### config.mk
export PLATFORM = ihp-sg13g2
export DESIGN_NAME = led_status_scheduler
export DESIGN_NICKNAME = d
export VERILOG_FILES = /design/src/rtl/led_status_scheduler.sv
export SDC_FILE = /design/constraint.sdc
export NUM_CORES = 1
export LEC_CHECK = 0
export ABC_AREA = 1
export BUFFER_PORTS_ARGS = -buffer_cell sg13g2_buf_2
export CORE_ASPECT_RATIO = 0.8
export CORE_MARGIN = 20
export CORE_UTILIZATION = 37
export DETAILED_ROUTE_END_ITERATION = 10
export PLACE_DENSITY_LB_ADDON = 0.08
export SLEW_MARGIN = 20
export SYNTH_ARGS = -nofsm -noshare
export SYNTH_HDL_FRONTEND = slang
export SYNTH_SLANG_ARGS = --single-unit
### constraint.sdc
create_clock -name clk_50M -period 1.6 [get_ports clk_50M]
set_input_delay 0.32 -clock clk_50M [delete_from_list [all_inputs] [get_ports clk_50M]]
set_output_delay 0.32 -clock clk_50M [all_outputs]
set_load 0.05 [all_outputs]
### src/rtl/led_status_scheduler.sv
`default_nettype none
// ============================================================================
// Module   : led_status_scheduler
// Brief    : Per-unit fault lifecycle FSMs with an arrival-order queue driving
//            three RGB status LEDs, plus an end-of-run green blink takeover.
// Revision : 1.0 - initial release
// ============================================================================
module led_status_scheduler #(
    parameter int BLINK_CYCLES = 50_000_000
) (
    input  logic       clk_50M,
    input  logic       reset,
    input  logic       EU_fault_flag,
    input  logic       CU_fault_flag,
    input  logic       RU_fault_flag,
    input  logic       fault_detect,
    input  logic       object_drop,
    input  logic       run_complete,
    output logic       led1_R1,
    output logic       led1_G1,
    output logic       led1_B1,
    output logic       led2_R2,
    output logic       led2_G2,
    output logic       led2_B2,
    output logic       led3_R3,
    output logic       led3_G3,
    output logic       led3_B3,
    output logic [1:0] active_unit,
    output logic       orphan_event
);

    typedef enum logic [1:0] {
        ST_IDLE      = 2'd0,
        ST_ARMED     = 2'd1,
        ST_DETECTED  = 2'd2,
        ST_RECTIFIED = 2'd3
    } unit_state_t;

    localparam int              CNT_W      = (BLINK_CYCLES > 2) ? $clog2(BLINK_CYCLES) : 1;
    localparam logic [CNT_W-1:0] C_CNT_LAST = CNT_W'(BLINK_CYCLES - 1);

    logic [2:0]       r_prev_flags;
    logic             r_prev_fd, r_prev_od, r_prev_rc;
    unit_state_t      r_st   [3];
    unit_state_t      w_st_n [3];
    logic [1:0]       r_q    [3];
    logic [1:0]       w_q_n  [3];
    logic [1:0]       r_cnt, w_cnt_n;
    logic             r_run_done, r_phase_on;
    logic [CNT_W-1:0] r_blink;
    logic [2:0]       r_led  [3];
    logic             r_orphan;
    logic [1:0]       r_active;

    logic [2:0]  w_flags, w_flag_rise;
    logic        w_fd_rise, w_od_rise, w_rc_rise, w_freeze;
    logic        w_adv, w_pop, w_orphan_n;
    unit_state_t w_head_st;

    assign w_flags     = {RU_fault_flag, CU_fault_flag, EU_fault_flag};
    assign w_flag_rise = w_flags & ~r_prev_flags;
    assign w_fd_rise   = fault_detect & ~r_prev_fd;
    assign w_od_rise   = object_drop  & ~r_prev_od;
    assign w_rc_rise   = run_complete & ~r_prev_rc;
    assign w_freeze    = r_run_done | w_rc_rise;

    function automatic logic [2:0] f_rgb(input unit_state_t s);
        case (s)
            ST_ARMED:     f_rgb = 3'b100;
            ST_DETECTED:  f_rgb = 3'b001;
            ST_RECTIFIED: f_rgb = 3'b010;
            default:      f_rgb = 3'b000;
        endcase
    endfunction

    always_comb begin
        case (r_q[0])
            2'd1:    w_head_st = r_st[0];
            2'd2:    w_head_st = r_st[1];
            2'd3:    w_head_st = r_st[2];
            default: w_head_st = ST_IDLE;
        endcase
    end

    // A detect rise shadows a same-cycle drop rise entirely, including its orphan pulse.
    assign w_adv      = !w_freeze && w_fd_rise && (r_cnt != 2'd0) && (w_head_st == ST_ARMED);
    assign w_pop      = !w_freeze && !w_fd_rise && w_od_rise && (r_cnt != 2'd0)
                        && (w_head_st == ST_DETECTED);
    assign w_orphan_n = !w_freeze && ((w_fd_rise && (r_cnt == 2'd0))
                        || (!w_fd_rise && w_od_rise && !w_pop));

    // Pop is applied first so pushes land behind the surviving entries.
    always_comb begin
        w_q_n   = r_q;
        w_cnt_n = r_cnt;
        w_st_n  = r_st;
        if (w_pop) begin
            w_q_n[0] = r_q[1];
            w_q_n[1] = r_q[2];
            w_q_n[2] = 2'd0;
            w_cnt_n  = r_cnt - 2'd1;
        end
        for (int u = 0; u < 3; u++) begin
            if (w_adv && (r_q[0] == 2'(u + 1)))
                w_st_n[u] = ST_DETECTED;
            if (w_pop && (r_q[0] == 2'(u + 1)))
                w_st_n[u] = ST_RECTIFIED;
            if (!w_freeze && w_flag_rise[u] && (r_st[u] == ST_IDLE)) begin
                w_st_n[u] = ST_ARMED;
                if (w_cnt_n != 2'd3)
                    w_q_n[w_cnt_n] = 2'(u + 1);
                w_cnt_n = w_cnt_n + 2'd1;
            end
        end
    end

    always_ff @(posedge clk_50M) begin
        if (reset) begin
            r_prev_flags <= 3'b000;
            r_prev_fd    <= 1'b0;
            r_prev_od    <= 1'b0;
            r_prev_rc    <= 1'b0;
            for (int u = 0; u < 3; u++) begin
                r_st[u]  <= ST_IDLE;
                r_q[u]   <= 2'd0;
                r_led[u] <= 3'b000;
            end
            r_cnt      <= 2'd0;
            r_run_done <= 1'b0;
            r_phase_on <= 1'b1;
            r_blink    <= '0;
            r_orphan   <= 1'b0;
            r_active   <= 2'd0;
        end else begin
            r_prev_flags <= w_flags;
            r_prev_fd    <= fault_detect;
            r_prev_od    <= object_drop;
            r_prev_rc    <= run_complete;
            r_st         <= w_st_n;
            r_q          <= w_q_n;
            r_cnt        <= w_cnt_n;
            r_orphan     <= w_orphan_n;

            if (!r_run_done && w_rc_rise) begin
                r_run_done <= 1'b1;
                r_phase_on <= 1'b1;
                r_blink    <= '0;
            end else if (r_run_done) begin
                if (r_blink == C_CNT_LAST) begin
                    r_blink    <= '0;
                    r_phase_on <= ~r_phase_on;
                end else begin
                    r_blink <= r_blink + 1'b1;
                end
            end

            for (int u = 0; u < 3; u++)
                r_led[u] <= r_run_done ? (r_phase_on ? 3'b010 : 3'b000) : f_rgb(r_st[u]);
            r_active <= (r_cnt != 2'd0) ? r_q[0] : 2'd0;
        end
    end

    assign {led1_R1, led1_G1, led1_B1} = r_led[0];
    assign {led2_R2, led2_G2, led2_B2} = r_led[1];
    assign {led3_R3, led3_G3, led3_B3} = r_led[2];
    assign active_unit  = r_active;
    assign orphan_event = r_orphan;

endmodule
`default_nettype wire

==> metrics.txt, run 1 <==
uppermost layer routed=Metal4; post-layout util=48.7%; HP Class=input port to register; mux contribution to synthesized area=0%; Warnings, synthesis=2; WL Metal3=4780 um; launch point of the worst reg-to-reg path=r_q[5]$_SDFF_PP0_; global-route wire length before repair=14800 um; Die X-Extent=175 um; NumNets Final=495; Post-synth top flop=dfrbpq_1; drt pass-1 iters=4; hold_buf cts=0; Max FO, Critical Path=6; Routed WL per cell=18.3 um; fin. max-slew vios=0; Seq/Total Area, Yosys=54.6%; CP endpoint kind=register; core footprint=13700 sq um; IO buf count=19; post-synthesis compound-gate area fraction=7.01%; Worst-Margin Slew=0.224 ns; Remaining Overflow, GRT=0; largest net degree at the start of global routing=17; Slew HR=91.1%; R2R Path End=r_q[3]$_SDFF_PP0_; Clk Latency, worst-skew pair=0.33 ns; die area=25800 sq um; Well Taps=0; Antenna diodes=0; startpoint types=register; Synth Instances=359; IO Count=20; H-tree level count=4; Initial DRC Count=98; Synth area leaders=dfrbpq_1 55%, nand2_1 7.3%, nor3_1 6.6%; DP Area=6190 sq um; min Tclk post-route=1.49 ns; detailed-route via count=2477; share of cells above drive strength 1=13.9%; Design Area, Final=6680 sq um; top-count cell post-synth=dfrbpq_1; worst reg2reg setup slack=0.11 ns; vias per inst=5.07; Worst Reg-to-Reg Cells=13; Mean Syn Cell Area=15.0 sq um; area leader, netlist=dfrbpq_1; drt total wl=8940 um; Crit Path Category=register to register; vias in the first global route=2682; simple-gate share of the synthesized area=32.2%; clock slew at reported path FFs=0.03 ns; part of the cycle the worst path needs=92.8%; CTS tree=done; post-DP HPWL=7030 um; wl on Metal2=4110 um; outcome=complete, but fails checks; Leak=460 nW; Die Y=148 um; Hold Crit Start=reset; antenna violations before repair=0; CTS Buffer Depth=2; GP Congestion=0.477; cell depth of the worst hold path=2; Cell variety after synth=26; unrepaired setup endpoints after global routing=true; #FFs+latches synth=60; Max Cap Viol=0; f_max=0.673 GHz; WHS Endpoint=r_prev_rc$_SDFF_PP0_; main combinational cell family by area after synthesis=simple AND/OR/NAND/NOR gates; Post-DRT Antenna Nets=0; Max IR drop VDD=0.00819 V; Remaining DRCs=0; Post-synth top cells=60 x dfrbpq_1, 54 x nand2_1, 47 x nor2_1; Post-Route Skew=0.00542 ns; pwr dens=529 nW/um^2; number of buffers created by CTS=17; Area Overhead vs Synth=24.1%; failing checks=max-fanout violations; Netlist Area Pre-Place=5380 sq um; Final Hold Viols=0; clk root buf=buf_4; row count=27; final setup fails=0; required time of the critical path=1.81 ns; area share of the leading cell type in the synthesized netlist=54.6%; WL Metal4=54 um; max-fanout violation count=1; Worst Path Arrival=1.69 ns; clock sink total=60; initial core utilization=39.2%; XOR/XNOR share of the synthesized area=0%; Tot GR Track Use=5.06%
-- repair_timing --
item | 4_1_cts | 5_1_grt
setup buffers | 0 | 4
gates resized for setup | 0 | 11
setup endpoints to repair | 0 | 13
-- per-stage QoR --
stage	std cells	power, mW	hold slack, ns	setup TNS (ns)	worst slack, ns
floorplan	418	2.28	0.264	0	0.202
global placement	464	2.35	0.277	-0.132	-0.0533
detailed placement	464	2.35	0.277	-0.414	-0.0811
CTS	485	3.56	0.120	0	0.0290
global route	489	3.66	0.114	-0.0838	-0.0317
finish	489	3.53	0.130	0	0.114
-- area by class of cell --
type | count | area, sq um
clock inverter | 4 | 21.8
multi-input combinational | 243 | 2140
fill | 849 | 7040
timing repair buffer | 57 | 477
inverter | 48 | 267
sequential | 60 | 2940
clock buffer | 17 | 392
tie | 60 | 435
-- cell usage in the layout (no fill, tap or decap), types with 3 or more instances in the layout --
master / n
tiehi: 60
nand3_1: 23
nor3_1: 39
buf_8: 17
dfrbpq_2: 3
nand2_1: 50
inv_1: 49
buf_1: 33
and2_1: 3
dfrbpq_1: 57
buf_2: 22
nor2b_1: 5
nor3_2: 4
nor2_2: 5
a21oi_1: 24
nand2_2: 8
nor4_1: 3
o21ai_1: 12
inv_2: 3
nand2b_1: 6
nor2_1: 46
nand4_1: 6
-- where the power goes --
group	switching, mW	internal [mW]	total (mW)
registers	0.0251	2.09	2.11
logic	0.152	0.0786	0.231
clock network	0.430	0.759	1.19
-- worst max-delay path, stage by stage, from the launching register on --
cell and delay (ns):
dfrbpq_2 0.21, inv_2 0.08, nand3_1 0.05, nand2_1 0.11, nor3_2 0.15, nand3_1 0.15, buf_2 0.12, nand2_2 0.05
nand3_1 0.12, buf_1 0.10, buf_1 0.07, nand2b_1 0.04, and2_1 0.08, a21oi_1 0.05
-- cell families after synthesis --
group,after synthesis
simple gates,203
buf+inv,55
flops,60
compound gates,40
other cells,1
-- state kept, by name, indices dropped and copies added, names as in the netlist, 2 cells and up --
| signal | count |
|---|---|
| r_led | 9 |
| r_blink | 26 |
| r_q | 6 |
| r_st | 6 |
| r_prev_flags | 3 |
| r_cnt | 2 |
| active_unit | 2 |
-- worst max path at each step --
stage                                          end               startpoint  cells after the start
after global placement           r_q[0]$_SDFF_PP0_              object_drop                     13
after detailed placement         r_q[0]$_SDFF_PP0_              object_drop                     13
final                            r_q[3]$_SDFF_PP0_        r_q[5]$_SDFF_PP0_                     13
after CTS                        r_q[0]$_SDFF_PP0_        r_q[5]$_SDFF_PP0_                     13
after floorplan                  r_q[0]$_SDFF_PP0_              object_drop                     12
after global routing      r_blink[21]$_SDFFE_PP0P_  r_blink[1]$_SDFFE_PP0P_                     10
-- per-layer routing --
metal | GRT usage (%) | vias to the layer above
Metal1 | - | 1423
Metal2 | 10.1 | 1043
Metal3 | 10.1 | 11
Metal4 | 0 | 0
Metal5 | 0 | -
Power figures use the tool's default switching activity.
==> run 2: changes to the inputs <==
- PLACE_DENSITY_LB_ADDON: 0.08 -> not set
==> run 2 against run 1 <==
The run still ends with max-fanout violations unresolved. Sequential share of layout area increased by 0.14 points. Worst setup slack worse by 0.050 ns. Design area shrank 0.33%. Non-clock buffer count is 4 lower. Via count is 3.1% higher. Critical path type unchanged. Largest power group unchanged.
==> metrics.txt, run 2 (same netlist as run 1, synthesis figures left out) <==
post-DP HPWL=6850 um; CP max-delay cell=dfrbpq_2; initial core utilization=39.2%; Top Family by Delay on Critical Path=simple AND/OR/NAND/NOR gates; Clk Latency, worst-skew pair=0.33 ns; wl on Metal2=4280 um; Crit Path Category=register to register; clock power share=33.4%; Die X-Extent=175 um; drt total wl=8910 um; Top reg by flops=r_blink; Max FO, Critical Path=6; Routed WL per cell=18.4 um; share of cells above drive strength 1=13.6%; Post-Route Skew=0.00603 ns; min Tclk post-route=1.54 ns; Buf/Inv on CP=2; Design Area, Final=6660 sq um; Tot GR Track Use=4.82%; Switching Power=0.601 mW; final setup fails=0; Well Taps=0; sequential fraction of design power=60.0%; clk root buf=buf_4; NumNets Final=491; Crit path top cell by count=nand3_1; Remaining DRCs=0; DP Area=6100 sq um; Worst-Margin Slew=0.206 ns; GP Congestion=0.482; die area=25800 sq um; CTS Buffer Depth=2; max reg flops=26; Leak=471 nW; core footprint=13700 sq um; Final Hold Viols=0; most common library cell in the layout ignoring fill and taps=tiehi; slowest stage delay, CP=0.22 ns; Max IR drop VDD=0.00918 V; Post-Layout Cell Count=485; CP endpoint kind=register; Post-DRT Antenna Nets=0; failing checks=max-fanout violations; Worst Path Arrival=1.73 ns; biggest regs=r_blink (26), r_led (9); Max Cap Viol=0; Int Power=2.92 mW; max-fanout violation count=1; f_max=0.651 GHz; detailed-route via count=2555; global-route wire length before repair=14200 um; pwr dens=529 nW/um^2; CP cell instances=inv_4 -> nor2_2 -> nand2_1 -> nor2b_1 -> nor2_2 -> nand3_1 -> nand3_1 -> nand3_1 -> inv_1 -> nand2_1 -> and2_1 -> a21oi_1; Placed Cells=455; number of buffers created by CTS=17; H-tree level count=4; CTS tree=done; vias in the first global route=2622; Remaining Overflow, GRT=0; most frequent cells in the layout=60 x tiehi, 57 x dfrbpq_1, 51 x nand2_1; Comb pwr share=6.6%; Initial DRC Count=117; Slew HR=91.8%; Antenna diodes=0; outcome=complete, but fails checks; IO buf count=19; WL Metal3=4440 um; antenna violations before repair=0; required time of the critical path=1.80 ns; vias per inst=5.27; switch share=17.1%; startpoint types=register; Die Y=148 um; fin. max-slew vios=0; part of the cycle the worst path needs=95.9%; drt pass-1 iters=4; hold_buf cts=0; WL Metal4=199 um; clock sink total=60; HP Class=input port to register; Area Overhead vs Synth=23.7%; row count=27; largest net degree at the start of global routing=17; IO Count=20; clock slew at reported path FFs=0.03 ns
## run 2: cell types whose count changed in the layout (fill, tap and decap cells not counted), sizes merged
cell,previous run,this run
buf,74,70
## run 2: cell type report
cell class,count,area (sq um)
inverters,48,274
clock buffers,17,392
tie cells,60,435
repair buffers,53,435
flip-flops and latches,60,2940
multi-input cells,243,2150
clock inverters,4,21.8
fillers,810,7060
## run 2: power groups by stage
stage	Clock [mW]	Combinational (mW)	Sequential [mW]
finish	1.18	0.232	2.11
global route	1.27	0.261	2.12
CTS	1.21	0.218	2.11
detailed placement	0	0.217	2.13
global placement	0	0.215	2.13
floorplan	0	0.142	2.14
## run 2: path summary, 6_finish.rpt
path                            start                       end  slack, ns  cells after the start
min reg2reg  r_blink[21]$_SDFFE_PP0P_  r_blink[21]$_SDFFE_PP0P_       0.29                      2
max                 r_q[5]$_SDFF_PP0_         r_q[1]$_SDFF_PP0_       0.06                     12
min                             reset      r_prev_fd$_SDFF_PP0_       0.13                      2
max reg2reg         r_q[5]$_SDFF_PP0_         r_q[1]$_SDFF_PP0_       0.06                     12
## run 2: metrics by stage
step           utilization [%]  setup WS (ns)  total power, mW  hold slack (ns)  TNS, ns
6_report                  48.5         0.0648             3.52            0.125        0
5_1_grt                   48.5        -0.0304             3.65            0.106   -0.104
2_1_floorplan                -          0.202             2.28            0.264        0
4_1_cts                   47.5         0.0537             3.53            0.108        0
3_5_place_dp              44.5        -0.0442             2.35            0.279   -0.224
3_3_place_gp              44.5         0.0404             2.34            0.280        0
## run 2: what timing repair did
action                     4_1_cts  5_1_grt
gates resized for setup          0       14
setup buffers                    0        9
setup endpoints to repair        0       13
## run 2: per-layer routing
layer | part of all wire [%] | global-route usage, %
Metal5 | 0 | 0
Metal2 | 48 | 10.3
Metal3 | 50 | 9.06
Metal4 | 2.2 | 0.0533
==> run 3: changes to the inputs <==
- CTS_BUF_LIST: not set -> sg13g2_buf_16
==> run 3 against run 2 <==
The run still ends with max-fanout violations unresolved. Clock power increased by 76%. Total power increased by 26%. Worst setup slack got worse by 0.019 ns. First-iteration DRC count increased by 13%. Die area unchanged. Critical path type unchanged. Critical endpoint is now r_cnt[1]$_SDFF_PP0_.
==> metrics.txt, run 3 (same netlist as run 1, synthesis figures left out) <==
outcome=complete, but fails checks; failing checks=max-fanout violations; CP endpoint kind=register; Routed WL per cell=18.4 um; DP Area=6100 sq um; antenna violations before repair=0; Remaining Overflow, GRT=0; Design Area, Final=7060 sq um; Buf/Inv on CP=2; initial core utilization=39.2%; final setup fails=0; post-DP HPWL=6850 um; Well Taps=0; HP Class=input port to register; detailed-route via count=2581; NumNets Final=493; clk root buf=buf_16; largest net degree at the start of global routing=17; Die X-Extent=175 um; IO Count=20; Setup WS post-layout=0.0462 ns; Worst Path Arrival=1.63 ns; biggest regs=r_blink (26), r_led (9); row count=27; Max IR drop VDD=0.0129 V; unrepaired setup endpoints after global routing=true; startpoint types=register; share of cells above drive strength 1=14.8%; max reg flops=26; drt total wl=8950 um; Tot GR Track Use=4.87%; Worst-Margin Slew=0.242 ns; CTS tree=done; vias per inst=5.30; die area=25800 sq um; most frequent cells in the layout=60 x tiehi, 53 x dfrbpq_1, 50 x nand2_1; fin. max-slew vios=0; pwr dens=627 nW/um^2; Crit Path Category=register to register; slowest stage delay, CP=0.21 ns; number of buffers created by CTS=17; vias in the first global route=2627; max-fanout violation count=1; Final Hold Viols=0; Post-Route Skew=0.0194 ns; Antenna diodes=0; Top Family by Delay on Critical Path=simple AND/OR/NAND/NOR gates; worst slack, placed=-0.0442 ns; part of the cycle the worst path needs=97.1%; drt pass-1 iters=4; f_max=0.644 GHz; Initial DRC Count=132; CP cell instances=inv_4 -> nor2_2 -> nand2_1 -> nor2b_1 -> nor2_2 -> nand3_1 -> nand3_1 -> nand3_1 -> buf_1 -> a21oi_2 -> nand2_2 -> a21oi_1; Layout fillers=778; Reg area=2950 sq um; Area Overhead vs Synth=31.2%; Die Y=148 um; CP max-delay cell=dfrbpq_2; global-route wire length before repair=14300 um; GP Congestion=0.482; Leak=458 nW; Max FO, Critical Path=6; clock sink total=60; clock slew at reported path FFs=0.02 ns; area of the multi-input gates=2160 sq um; required time of the critical path=1.67 ns; hold_buf cts=0; core footprint=13700 sq um; Slew HR=90.3%; IO buf count=19; Clk Latency, worst-skew pair=0.22 ns; Top reg by flops=r_blink; Remaining DRCs=0; Post-DRT Antenna Nets=0; Crit path top cell by count=nand3_1; CTS Buffer Depth=2; most common library cell in the layout ignoring fill and taps=tiehi; H-tree level count=4; Max Cap Viol=0; min Tclk post-route=1.55 ns
-- run 3: power by group --
part	switching [mW]	internal (mW)	total (mW)
registers	0.0260	2.09	2.12
logic	0.157	0.0766	0.234
clock network	0.541	1.53	2.08
total	0.724	3.70	4.43
-- run 3: area by class of cell --
type,instances,share of cell area (%)
Tie cell,60,6.17
Inverter,48,3.86
Clock inverter,4,0.308
Timing Repair Buffer,55,6.37
Clock buffer,17,10.9
Sequential cell,60,41.8
Multi-Input combinational cell,243,30.6
-- run 3: repair_timing --
action / CTS / global route
setup endpoints to repair: 0 / 12
gates resized for setup: 0 / 19
setup buffers: 0 / 11
-- run 3: stage by stage --
step | total power [mW] | hold WS [ns] | cells | TNS [ns] | util, %
after global routing | 4.56 | 0.235 | 487 | -0.342 | 51.5
after detailed placement | 2.35 | 0.279 | 455 | -0.224 | 44.5
final | 4.43 | 0.245 | 487 | 0 | 51.5
after CTS | 4.44 | 0.231 | 476 | 0 | 50.3
after floorplan | 2.28 | 0.264 | 418 | 0 | -
after global placement | 2.34 | 0.280 | 455 | 0 | 44.5
-- run 3: layer usage --
metal   vias to the layer above  routed length (um)  GRT usage [%]
Metal1                     1422                   -              -
Metal2                     1094                4210           10.6
Metal3                       65                4440           9.00
Metal4                        0                 309         0.0533
Metal5                        -                   0              0
-- run 3: path summary, 6_finish.rpt --
kind,depth (start not counted),startpoint,slack [ns],end
max,12,r_q[5]$_SDFF_PP0_,0.05,r_cnt[1]$_SDFF_PP0_
min,2,reset,0.25,r_prev_fd$_SDFF_PP0_
max reg2reg,12,r_q[5]$_SDFF_PP0_,0.05,r_cnt[1]$_SDFF_PP0_
min reg2reg,1,r_st[0]$_SDFFE_PP0P_,0.29,r_led[0][6]$_SDFF_PP0_
-- run 3: worst register-to-register path, delay by kind of cell (launching register included) --
| family | cells | stage delay, ns |
|---|---|---|
| flops | 1 | 0.21 |
| buf+inv | 2 | 0.18 |
| simple gates | 8 | 0.88 |
| compound gates | 2 | 0.15 |
